### config.mk
export PLATFORM = ihp-sg13g2
export DESIGN_NAME = io_input_bank_flat
export DESIGN_NICKNAME = d
export VERILOG_FILES = /design/src/rtl/io_input_bank_if.sv /design/src/rtl/io_input_bank.sv /design/src/flat_wrapper.sv
export SDC_FILE = /design/constraint.sdc
export NUM_CORES = 1
export LEC_CHECK = 0
export ABC_AREA = 1
export ABC_CLOCK_PERIOD_IN_PS = 8900
export BUFFER_PORTS_ARGS = -buffer_cell sg13g2_buf_4
export CAP_MARGIN = 20
export CORE_MARGIN = 22
export CORE_UTILIZATION = 59
export CTS_BUF_LIST = sg13g2_buf_8
export CTS_CLUSTER_DIAMETER = 80
export DETAILED_ROUTE_END_ITERATION = 12
export PLACE_DENSITY = 0.87
export SYNTH_ARGS = -nofsm -noshare
export SYNTH_HDL_FRONTEND = slang
export SYNTH_SLANG_ARGS = --single-unit
### constraint.sdc
create_clock -name io_clk -period 8.9 [get_ports io_clk]
set_clock_uncertainty 0.05 [all_clocks]
set_input_delay 1.335 -clock io_clk [delete_from_list [all_inputs] [get_ports io_clk]]
set_output_delay 1.335 -clock io_clk [all_outputs]
set_load 0.01 [all_outputs]
### src/rtl/io_input_bank_if.sv
// CPU-side bus of the I/O input-port bank: byte address, write strobe and data,
// plus the combinational read data and the level interrupt.
interface io_input_bank_if;
    logic [31:0] addr;
    logic        io_wr;
    logic [31:0] io_wdata;
    logic [31:0] io_read_data;
    logic        io_irq;

    modport master (output addr, io_wr, io_wdata, input io_read_data, io_irq);
    modport slave  (input addr, io_wr, io_wdata, output io_read_data, io_irq);
endinterface

### src/rtl/io_input_bank.sv
// Memory-mapped bank of NPORTS synchronised, optionally debounced input ports
// with sticky W1C change flags and a maskable level interrupt.
module io_input_bank #(
    parameter int NPORTS      = 3,
    parameter int WIDTH       = 32,
    parameter int SYNC_STAGES = 2,
    parameter int DEBOUNCE    = 0
) (
    input  logic                    io_clk,
    input  logic                    reset,
    input  logic [NPORTS*WIDTH-1:0] in_port,
    io_input_bank_if.slave          bus
);
    localparam logic [5:0] IDX_STATUS = 6'h10;
    localparam logic [5:0] IDX_IRQ_EN = 6'h11;
    localparam int         CNT_W      = (DEBOUNCE > 1) ? $clog2(DEBOUNCE) : 1;

    logic [NPORTS*WIDTH-1:0] w_in_flat;
    logic [NPORTS-1:0]       w_set;
    logic [NPORTS-1:0]       w_clr;
    logic [NPORTS-1:0]       r_chg;
    logic [NPORTS-1:0]       r_irq_en;
    logic [5:0]              w_idx;
    logic                    w_wr_status;
    logic                    w_wr_irq_en;
    logic [31:0]             w_rdata;

    assign w_idx       = bus.addr[7:2];
    assign w_wr_status = bus.io_wr && (w_idx == IDX_STATUS);
    assign w_wr_irq_en = bus.io_wr && (w_idx == IDX_IRQ_EN);

    genvar g;
    for (g = 0; g < NPORTS; g++) begin : g_port
        logic [WIDTH-1:0] r_sync [SYNC_STAGES];
        logic [WIDTH-1:0] r_in_reg;
        logic [WIDTH-1:0] w_sync_out;
        logic [WIDTH-1:0] w_in_next;

        always_ff @(posedge io_clk or posedge reset) begin
            if (reset) begin
                for (int k = 0; k < SYNC_STAGES; k++) r_sync[k] <= '0;
            end else begin
                r_sync[0] <= in_port[g*WIDTH +: WIDTH];
                for (int k = 1; k < SYNC_STAGES; k++) r_sync[k] <= r_sync[k-1];
            end
        end

        assign w_sync_out = r_sync[SYNC_STAGES-1];

        if (DEBOUNCE == 0) begin : g_nodb
            assign w_in_next = w_sync_out;
        end else begin : g_db
            localparam logic [CNT_W-1:0] CNT_LAST = CNT_W'(DEBOUNCE - 1);
            logic [WIDTH-1:0] r_cand;
            logic [CNT_W-1:0] r_cnt;
            logic             w_commit;

            // Commit only after the candidate has matched for DEBOUNCE cycles.
            assign w_commit  = (w_sync_out == r_cand) && (r_cand != r_in_reg) &&
                               (r_cnt == CNT_LAST);
            assign w_in_next = w_commit ? r_cand : r_in_reg;

            always_ff @(posedge io_clk or posedge reset) begin
                if (reset) begin
                    r_cand <= '0;
                    r_cnt  <= '0;
                end else if (w_sync_out != r_cand) begin
                    r_cand <= w_sync_out;
                    r_cnt  <= '0;
                end else if (r_cand != r_in_reg) begin
                    r_cnt  <= w_commit ? '0 : r_cnt + CNT_W'(1);
                end else begin
                    r_cnt  <= '0;
                end
            end
        end

        always_ff @(posedge io_clk or posedge reset) begin
            if (reset) r_in_reg <= '0;
            else       r_in_reg <= w_in_next;
        end

        assign w_in_flat[g*WIDTH +: WIDTH] = r_in_reg;
        assign w_set[g] = (w_in_next != r_in_reg);
        assign w_clr[g] = w_wr_status && bus.io_wdata[g];
    end

    // A new change on the same edge as a W1C clear keeps the flag set.
    always_ff @(posedge io_clk or posedge reset) begin
        if (reset) begin
            r_chg    <= '0;
            r_irq_en <= '0;
        end else begin
            r_chg <= w_set | (r_chg & ~w_clr);
            if (w_wr_irq_en) r_irq_en <= bus.io_wdata[NPORTS-1:0];
        end
    end

    always_comb begin
        w_rdata = '0;
        if (w_idx == IDX_STATUS) begin
            w_rdata[NPORTS-1:0] = r_chg;
        end else if (w_idx == IDX_IRQ_EN) begin
            w_rdata[NPORTS-1:0] = r_irq_en;
        end else begin
            for (int i = 0; i < NPORTS; i++) begin
                if (w_idx == 6'(i)) w_rdata[WIDTH-1:0] = w_in_flat[i*WIDTH +: WIDTH];
            end
        end
    end

    assign bus.io_read_data = w_rdata;
    assign bus.io_irq       = |(r_chg & r_irq_en);
endmodule

### src/flat_wrapper.sv
// flat-port wrapper written by rule: the top's interface ports become plain ports
module io_input_bank_flat 
#(
    parameter int NPORTS      = 3,
    parameter int WIDTH       = 32,
    parameter int SYNC_STAGES = 2,
    parameter int DEBOUNCE    = 0
)
  (io_clk, reset, in_port, bus_addr, bus_io_wr, bus_io_wdata, bus_io_read_data, bus_io_irq);
  io_input_bank_if bus_i ();
  input  logic io_clk;
  input  logic reset;
  input  logic [NPORTS*WIDTH-1:0] in_port;
  input wire logic [$bits(bus_i.addr)-1:0] bus_addr;
  input wire logic [$bits(bus_i.io_wr)-1:0] bus_io_wr;
  input wire logic [$bits(bus_i.io_wdata)-1:0] bus_io_wdata;
  output wire logic [$bits(bus_i.io_read_data)-1:0] bus_io_read_data;
  output wire logic [$bits(bus_i.io_irq)-1:0] bus_io_irq;
  assign bus_i.addr = bus_addr;
  assign bus_i.io_wr = bus_io_wr;
  assign bus_i.io_wdata = bus_io_wdata;
  assign bus_io_read_data = bus_i.io_read_data;
  assign bus_io_irq = bus_i.io_irq;
  io_input_bank #(.NPORTS(NPORTS), .WIDTH(WIDTH), .SYNC_STAGES(SYNC_STAGES), .DEBOUNCE(DEBOUNCE)) u_core (.io_clk(io_clk), .reset(reset), .in_port(in_port), .bus(bus_i));
endmodule
==> results of run 1 <==
[where the power goes]
part | internal (W) | switching (W)
clock network | 0.000406 | 0.000303
logic | 0.0000479 | 0.0000417
registers | 0.00181 | 0.0000209
[synth_stat cells (2+ instances only)]
master,instances,area share (%)
inv_1,6,0.18
buf_1,2,0.080
and2_1,2,0.10
buf_2,2,0.10
nand3_1,39,2.0
nor2b_1,3,0.15
buf_8,2,0.26
nor2_1,31,1.2
dfrbpq_1,294,80
nor2_2,2,0.12
nand2_2,11,0.66
nand2_1,164,6.6
xnor2_1,96,7.7
buf_4,2,0.16
nand3b_1,3,0.21
a21oi_1,3,0.15
[layer usage]
metal   wire length, µm  vias up  GRT usage (%)
Metal3            10500       97           10.6
Metal5               37        -              0
Metal1                -     2849              -
Metal4              776        2          0.427
Metal2            16800     2321           22.2
[kinds of logic after synthesis]
kind of cell	count (synthesis)	share of synthesized area, %
buf+inv	16	1.07
compound gates	3	0.151
flops	294	79.7
simple gates	258	11.3
xor+xnor	96	7.72
[critical path: cells and delay by family]
family                 cells  cell delay (ns)
buffers and inverters      5             0.84
and+or+nand+nor            5             0.68
[final cells by class]
type / count / area (µm²)
flip-flops and latches: 294 / 14400
fillers: 1161 / 8850
multi-input cells: 357 / 3460
repair buffers: 199 / 2460
clock buffers: 49 / 1160
inverters: 7 / 39.9
clock inverters: 1 / 7.26
[worst max-delay path by stage]
stage	startpoint	endpoint	slack, ns	cells after the start
2_1_floorplan	reset	u_core.g_port[0].r_in_reg[0]$_DFF_PP0_	2.35	1
3_3_place_gp	bus_addr[6]	bus_io_read_data[11]	4.75	9
3_5_place_dp	bus_addr[6]	bus_io_read_data[11]	4.72	9
4_1_cts	bus_addr[4]	bus_io_read_data[30]	4.64	10
5_1_grt	bus_addr[4]	bus_io_read_data[30]	4.52	10
6_report	bus_addr[4]	bus_io_read_data[30]	4.65	10
[metrics by stage]
step	instance area, µm²	total power, W	utilization [%]	setup WS (ns)	hold slack (ns)
after floorplan	18100	0.00191	-	2.35	0.134
after global placement	20400	0.00193	67.0	4.75	0.134
after detailed placement	20400	0.00193	67.0	4.72	0.134
after CTS	21500	0.00263	70.9	4.64	0.139
after global routing	21500	0.00269	70.9	4.52	0.141
final	21500	0.00263	70.9	4.65	0.138
==> key figures, run 1 <==
Cells and area
  • Commonest non-fill, non-tap cell in the layout: dfrbpq_1
  • Area growth, synth to finish: 19.2%
  • Antenna Cells: 0
  • Commonest cells after routing, fill and taps aside: dfrbpq_1, nand2_1, buf_4
  • Layout cell share with drive strength beyond 1: 22.7%
  • Fin cells: 907
  • Nets: 1,068

STA
  • Max-slew headroom: 87.8%
  • F_max: 235 MHz
  • Fin. max-slew vios: 0
  • Actual slew at the worst max-slew pin: 0.306 ns
  • Max-fanout violation count: 0
  • Period utilisation layout: 47.8%
  • Final hold violations: 0
  • Unrepaired setup endpoints after global routing: false
  • TNS Setup: 0 ns
  • Crit path time final: 4.25 ns
  • Final setup viols: 0

Clock network
  • Post-CTS sizing: 0
  • CTS Buffer Depth: 3
  • Setup bufs post-CTS: 0
  • Sink Count: 294
  • Cts hold-fix bufs: 0
  • H-tree depth: 3
  • Clk root buf: buf_8
  • CTS tree: done
  • Worst skew pair latency: 0.28 ns
  • CTS clk-pin slew, worst paths: 0.03 ns
  • Clock buffer count from CTS: 46

Logic synthesis
  • Syn Inst Count: 667
  • Syn Std Cell Area: 0.0181 mm²
  • Mapped Nets: 830
  • Netlist cell types: 21
  • Yosys warnings: 1
  • Register area share after synthesis: 79.7%
  • Post-synth top flop: dfrbpq_1
  • Number of synthesized register bits: 294
  • Average cell area after synthesis: 27.1 µm²

Setup path
  • Max stage delay on crit path: 0.25 ns
  • Worst Setup Start Kind: input pin
  • Arr. time, crit path: 2.87 ns
  • Setup CP Type: input pin to primary output
  • R2r setup slk: 7.95 ns
  • CP endpoint kind: primary output
  • Maximum fanout along the worst path: 8
  • Reg2reg path depth: 6
  • Most used cell, CP: buf_1
  • Crit-path cells: buf_4, nor2_1, nand2_1, nor2_2, buf_1, buf_1, buf_1, nand2_1, nand3_1, buf_4
  • Slowest cell on crit path: buf_1
  • R2r endpoint: u_core.r_chg[2]$_DFF_PP0_
  • CP Data Required Time: 7.52 ns
  • Reg2reg start: u_core.g_port[2].r_in_reg[16]$_DFF_PP0_

Flow run
  • Max_cap viols: 0

Routing
  • Routed vias: 5,269
  • ANT nets after route: 0
  • Vias/cell: 5.81
  • Remaining DRCs: 0
  • Routed Wire Length: 28.2 mm
  • DR pass1 iterations: 4
  • 1st-iter DRT viols: 231
  • WL per Instance: 31.1 µm

Power and ir drop
  • LEAKAGE: 743 nW
  • Maximum vdd drop: 0.00132 V
  • Power per standard cell area: 122 mW/mm²

Place
  • Dpl cells: 857
  • Port bufs: 140
  • GPL Wtd Cong: 0.532
  • HPWL after detailed placement: 21.7 mm

Floorplan
  • Std-Cell Rows: 46
  • Die H: 219 µm
  • Die ar.: 0.0479 mm²
  • I/O Pins: 196
  • Tapcells: 0
  • Width of the die: 219 µm
  • Core area: 0.0304 mm²
  • Starting Density: 59.4%

Outcome
  • Status: finished clean

Global route
  • Gr ovfl total: 0
  • Largest net degree at the start of global routing: 9
  • First-pass GRT wire length: 42.8 mm
  • Vias in the first global route: 5,693
  • Initial antenna violation count: 0
  • GRT Overall Usage: 7.94%

Min path
  • Worst hold path startpoint: u_core.g_port[1].r_sync[32]$_DFF_PP0_
  • HP Class: flop to flop
  • Hold Crit Depth: 0
  • Hold Path Sink: u_core.g_port[1].w_in_next[0]$_DFF_PP0_
(Power assumes the default switching activity.)
==> run 2, diff against run 1 <==
--- a/config.mk
+++ b/config.mk
@@ -5,16 +5,16 @@
 export SDC_FILE = /design/constraint.sdc
 export NUM_CORES = 1
 export LEC_CHECK = 0
-export ABC_AREA = 1
-export ABC_CLOCK_PERIOD_IN_PS = 8900
+export ABC_AREA = 0
+export ABC_CLOCK_PERIOD_IN_PS = 3500
 export BUFFER_PORTS_ARGS = -buffer_cell sg13g2_buf_4
 export CAP_MARGIN = 20
 export CORE_MARGIN = 22
-export CORE_UTILIZATION = 59
+export CORE_UTILIZATION = 50
 export CTS_BUF_LIST = sg13g2_buf_8
 export CTS_CLUSTER_DIAMETER = 80
 export DETAILED_ROUTE_END_ITERATION = 12
-export PLACE_DENSITY = 0.87
+export PLACE_DENSITY = 0.79
 export SYNTH_ARGS = -nofsm -noshare
 export SYNTH_HDL_FRONTEND = slang
 export SYNTH_SLANG_ARGS = --single-unit
==> constraint.sdc (replaced) <==
create_clock -name io_clk -period 3.5 [get_ports io_clk]
set_clock_uncertainty 0.05 [all_clocks]
set_input_delay 0.525 -clock io_clk [delete_from_list [all_inputs] [get_ports io_clk]]
set_output_delay 0.525 -clock io_clk [all_outputs]
set_load 0.01 [all_outputs]
==> key figures, run 2 <==
Outcome
  • Status: finished clean

Logic synthesis
  • Top cells by area, synth: dfrbpq_1, xnor2_1, mux2_1
  • Yosys warnings: 1
  • Post-synth top flop: dfrbpq_1
  • Synth top cells by count: dfrbpq_1, xnor2_1, a22oi_1
  • Syn Inst Count: 556
  • Syn Std Cell Area: 0.0177 mm²
  • Mapped Nets: 719
  • Average cell area after synthesis: 31.8 µm²
  • Post-synth top area share: 81.5%
  • Count leader, synth: dfrbpq_1
  • Register area share after synthesis: 81.5%
  • Number of synthesized register bits: 294
  • Netlist cell types: 18
  • Area leader, netlist: dfrbpq_1

Routing
  • Vias/cell: 6.23
  • Routed vias: 4,963
  • ANT nets after route: 0
  • Routed Wire Length: 28.2 mm
  • Remaining DRCs: 0
  • WL per Instance: 35.5 µm
  • DR pass1 iterations: 4
  • 1st-iter DRT viols: 149

Setup path
  • Arr. time, crit path: 1.88 ns
  • Reg2reg path depth: 4
  • R2r endpoint: u_core.r_chg[1]$_DFF_PP0_
  • CP endpoint kind: primary output
  • Worst Setup Start Kind: input pin
  • R2r setup slk: 2.37 ns
  • CP Data Required Time: 2.92 ns
  • Maximum fanout along the worst path: 8
  • Setup CP Type: input pin to primary output
  • Reg2reg start: u_core.g_port[1].r_in_reg[21]$_DFF_PP0_
  • CP startpoint: bus_addr[3]

Cells and area
  • Nets: 957
  • Area growth, synth to finish: 19.9%
  • Commonest cells after routing, fill and taps aside: dfrbpq_1, buf_4, xnor2_1
  • Number of fill cells: 1,563
  • Post-Layout Inst Area: 0.0212 mm²
  • Area of the multi-input gates: 0.00296 mm²
  • Layout cell share with drive strength beyond 1: 24.7%
  • Reg area: 0.0144 mm²
  • Commonest non-fill, non-tap cell in the layout: dfrbpq_1
  • Antenna Cells: 0

Floorplan
  • Core area: 0.0348 mm²
  • Width of the die: 232 µm
  • Die H: 232 µm
  • I/O Pins: 196
  • Tapcells: 0
  • Starting Density: 50.8%
  • Die ar.: 0.0538 mm²
  • Std-Cell Rows: 49

Clock network
  • Clk root buf: buf_8
  • Post-CTS sizing: 0
  • Sink Count: 294
  • Clock buffer count from CTS: 46
  • H-tree depth: 3
  • Setup bufs post-CTS: 0
  • CTS clk-pin slew, worst paths: 0.03 ns
  • CTS tree: done
  • CTS Buffer Depth: 3
  • Cts hold-fix bufs: 0
  • Worst skew pair latency: 0.28 ns

Global route
  • Vias in the first global route: 5,543
  • First-pass GRT wire length: 42.3 mm
  • Gr ovfl total: 0
  • GRT Overall Usage: 7.00%
  • Largest net degree at the start of global routing: 9
  • Initial antenna violation count: 0

STA
  • Crit path time final: 2.45 ns
  • Fin. max-slew vios: 0
  • Unrepaired setup endpoints after global routing: false
  • Max-fanout violation count: 0
  • Max-slew headroom: 86.9%
  • Final hold violations: 0
  • F_max: 407 MHz
  • Final setup viols: 0
  • TNS Setup: 0 ns
  • Actual slew at the worst max-slew pin: 0.328 ns
  • Period utilisation layout: 70.1%

Place
  • GPL Wtd Cong: 0.545
  • HPWL after detailed placement: 22.0 mm
  • Port bufs: 140
  • Placed instance area: 0.0200 mm²

Power and ir drop
  • LEAKAGE: 1020 nW
  • Maximum vdd drop: 0.00413 V
  • Power per standard cell area: 316 mW/mm²

Min path
  • Worst hold path startpoint: u_core.g_port[0].r_sync[59]$_DFF_PP0_
  • Hold Crit Depth: 0
  • Hold Path Sink: u_core.g_port[0].w_in_next[27]$_DFF_PP0_
  • HP Class: flop to flop

Flow run
  • Max_cap viols: 0
[run 2: changes by cell type after synthesis, moves of 4 or more]
cell | previous run | this run
a22oi_1 | 0 | 36
nand2_2 | 11 | 0
nor2_1 | 31 | 1
nand2_1 | 164 | 6
nand4_1 | 1 | 25
buf_1 | 2 | 6
nor4_1 | 0 | 7
mux2_1 | 0 | 35
inv_1 | 6 | 35
nand3_1 | 39 | 3
[run 2: cell families (layout without fill, tap and decap cells)]
kind of cell	Yosys count	in the layout	share of synthesized area, %
DFF	294	294	81.5
xor gates and xnor gates	96	96	7.88
and+or+nand+nor	47	47	2.88
buffers and inverters	45	285	1.78
AOI/OAI and AO/OA	39	39	2.36
muxes	35	35	3.59
[run 2: layer usage]
layer / track usage (%) / wire length [µm] / up-vias
Metal5: 0 / 0 / -
Metal4: 0 / 505 / 0
Metal3: 9.96 / 11200 / 57
Metal2: 19.1 / 16600 / 2289
Metal1: - / - / 2617
[run 2: power by group]
| part | internal, W | switching (W) | total, W |
|---|---|---|---|
| combinational | 0.000134 | 0.000107 | 0.000241 |
| sequential | 0.00459 | 0.0000546 | 0.00465 |
| clock | 0.00103 | 0.000771 | 0.00180 |
| total | 0.00576 | 0.000933 | 0.00669 |
[run 2: stage by stage]
step	util [%]	power, W	cells	hold slack (ns)	worst slack [ns]
2_1_floorplan	-	0.00482	556	0.134	0.211
4_1_cts	60.9	0.00672	796	0.134	1.02
3_5_place_dp	57.6	0.00493	746	0.134	1.03
6_report	60.9	0.00669	796	0.137	1.05
3_3_place_gp	57.6	0.00491	746	0.134	1.04
5_1_grt	60.9	0.00686	796	0.138	0.916
[run 2: final cells by class]
cell class,count,area share [%]
Clock buffer,49,5.46
Clock inverter,1,0.0343
Inverter,35,0.908
Multi-Input combinational cell,217,14.0
Sequential cell,294,68.0
Timing Repair Buffer,200,11.7
[run 2: worst max-delay path: stages]
cell	delay, ns
buf_4	0.07
buf_1	0.21
buf_1	0.29
buf_1	0.32
mux2_1	0.22
a22oi_1	0.10
inv_1	0.07
buf_4	0.09
[run 2: how the worst max path moves through the flow]
stage               cells past startpoint                                     end
CTS                                     8                    bus_io_read_data[28]
floorplan                               1  u_core.g_port[0].r_in_reg[0]$_DFF_PP0_
detailed placement                      8                    bus_io_read_data[28]
global route                            8                    bus_io_read_data[28]
global placement                        8                    bus_io_read_data[28]
finish                                  8                    bus_io_read_data[11]
==> run 3, diff against run 2 <==
--- a/config.mk
+++ b/config.mk
@@ -6,7 +6,7 @@
 export NUM_CORES = 1
 export LEC_CHECK = 0
 export ABC_AREA = 0
-export ABC_CLOCK_PERIOD_IN_PS = 3500
+export ABC_CLOCK_PERIOD_IN_PS = 2000
 export BUFFER_PORTS_ARGS = -buffer_cell sg13g2_buf_4
 export CAP_MARGIN = 20
 export CORE_MARGIN = 22
==> constraint.sdc (replaced) <==
create_clock -name io_clk -period 2 [get_ports io_clk]
set_clock_uncertainty 0.05 [all_clocks]
set_input_delay 0.3 -clock io_clk [delete_from_list [all_inputs] [get_ports io_clk]]
set_output_delay 0.3 -clock io_clk [all_outputs]
set_load 0.01 [all_outputs]
==> key figures, run 3 (synthesized netlist as in run 2, its figures left out) <==
Power and ir drop
  • Power per standard cell area: 549 mW/mm²
  • Total Power: 0.0117 W
  • Combinational share of power: 3.7%
  • Reg power frac: 69.5%
  • P_int: 0.0101 W
  • Switch Pwr: 0.00162 W
  • Maximum vdd drop: 0.00399 V
  • Clk pwr share: 26.8%
  • LEAKAGE: 1020 nW
  • Switching share of power: 13.8%

Routing
  • WL per Instance: 34.5 µm
  • Detail Route Metal3 WL: 11.0 mm
  • Routed vias: 5,011
  • Routed wl Metal4: 656 µm
  • Routed Wire Length: 27.9 mm
  • DR pass1 iterations: 4
  • ANT nets after route: 0
  • 1st-iter DRT viols: 214
  • Vias/cell: 6.19
  • Metal2 Routed Length: 16.3 mm
  • Remaining DRCs: 0

Cells and area
  • Commonest cells after routing, fill and taps aside: dfrbpq_1, buf_4, xnor2_1
  • Commonest non-fill, non-tap cell in the layout: dfrbpq_1
  • Layout cell share with drive strength beyond 1: 25.4%
  • Nets: 971
  • Area growth, synth to finish: 20.6%
  • Antenna Cells: 0

STA
  • Fin. max-slew vios: 0
  • Period utilisation layout: 88.5%
  • Crit path time final: 1.77 ns
  • F_max: 565 MHz
  • Unrepaired setup endpoints after global routing: false
  • Max-fanout violation count: 0
  • Actual slew at the worst max-slew pin: 0.322 ns
  • Final setup viols: 0
  • TNS Setup: 0 ns
  • Max-slew headroom: 87.2%
  • Final hold violations: 0
  • Worst hold slack: 0.0565 ns

Place
  • HPWL after detailed placement: 22.1 mm
  • GPL Wtd Cong: 0.547
  • Port bufs: 140

Setup path
  • Worst Setup Start Kind: input pin
  • Maximum fanout along the worst path: 8
  • Crit-path cells: buf_4, or3_2, nor4_2, buf_1, buf_1, a22oi_1, inv_1, buf_4
  • R2r setup slk: 0.95 ns
  • CP endpoint kind: primary output
  • Slowest cell on crit path: or3_2
  • Arr. time, crit path: 1.42 ns
  • Reg2reg start: u_core.g_port[2].r_in_reg[7]$_DFF_PP0_
  • Setup CP Type: input pin to primary output
  • CP Data Required Time: 1.65 ns
  • CP startpoint: bus_addr[7]
  • Max stage delay on crit path: 0.22 ns

Global route
  • First-pass GRT wire length: 42.0 mm
  • Vias in the first global route: 5,560
  • Gr ovfl total: 0
  • GRT Overall Usage: 6.88%
  • Largest net degree at the start of global routing: 9
  • Initial antenna violation count: 0

Floorplan
  • Die ar.: 0.0538 mm²
  • Width of the die: 232 µm
  • Starting Density: 50.8%
  • I/O Pins: 196
  • Die H: 232 µm
  • Core area: 0.0348 mm²
  • Tapcells: 0
  • Std-Cell Rows: 49

Clock network
  • H-tree depth: 3
  • Post-CTS sizing: 0
  • Sink Count: 294
  • Worst skew pair latency: 0.28 ns
  • Setup bufs post-CTS: 0
  • CTS Buffer Depth: 3
  • CTS tree: done
  • Clk root buf: buf_8
  • CTS clk-pin slew, worst paths: 0.03 ns
  • Cts hold-fix bufs: 0
  • Clock buffer count from CTS: 46

Min path
  • HP Class: input pin to flop
  • Worst hold path startpoint: in_port[5]

Outcome
  • Status: finished clean

Flow run
  • Max_cap viols: 0
-- run 3: through the flow --
step,instances,worst slack [ns],utilization (%),area [µm²]
final,810,0.230,61.3,21300
after global routing,810,0.126,61.3,21300
after CTS,810,0.231,61.3,21300
after detailed placement,760,0.232,58.0,20200
after global placement,760,0.266,58.0,20200
after floorplan,556,0.159,-,17700
-- run 3: per-layer routing --
layer / share of wire, % / global-route usage (%) / vias up
Metal2: 58 / 18.8 / 2302
Metal5: 0 / 0 / -
Metal4: 2.3 / 0.0730 / 0
Metal1: - / - / 2644
Metal3: 39 / 9.67 / 65
-- run 3: critical path, delay by kind of cell --
family	cells	cell delay, ns
buffers and inverters	5	0.64
AND/OR/NAND/NOR	2	0.34
AO/OA/AOI/OAI	1	0.13
-- run 3: cell type report --
class | count | area (µm²)
Timing Repair Buffer | 214 | 2590
Inverter | 35 | 196
Clock inverter | 1 | 7.26
Fill cell | 1551 | 13400
Multi-Input combinational cell | 217 | 2960
Clock buffer | 49 | 1160
Sequential cell | 294 | 14400
-- run 3: final timing paths --
path	to	cells past startpoint
hold reg to reg	u_core.g_port[0].w_in_next[13]$_DFF_PP0_	0
max in group asynchronous	u_core.g_port[2].r_in_reg[27]$_DFF_PP0_	5
setup / recovery	bus_io_read_data[12]	8
hold / removal	u_core.g_port[0].r_sync[37]$_DFF_PP0_	1
setup reg to reg	u_core.r_chg[2]$_DFF_PP0_	4
min in group asynchronous	u_core.g_port[0].r_in_reg[7]$_DFF_PP0_	2
-- run 3: power groups by stage --
stage,Clock [W],Combinational [W],Sequential (W)
6_report,0.00314,0.000428,0.00814
5_1_grt,0.00338,0.000466,0.00815
4_1_cts,0.00319,0.000436,0.00814
3_5_place_dp,0,0.000433,0.00820
3_3_place_gp,0,0.000420,0.00819
2_1_floorplan,0,0.000213,0.00818
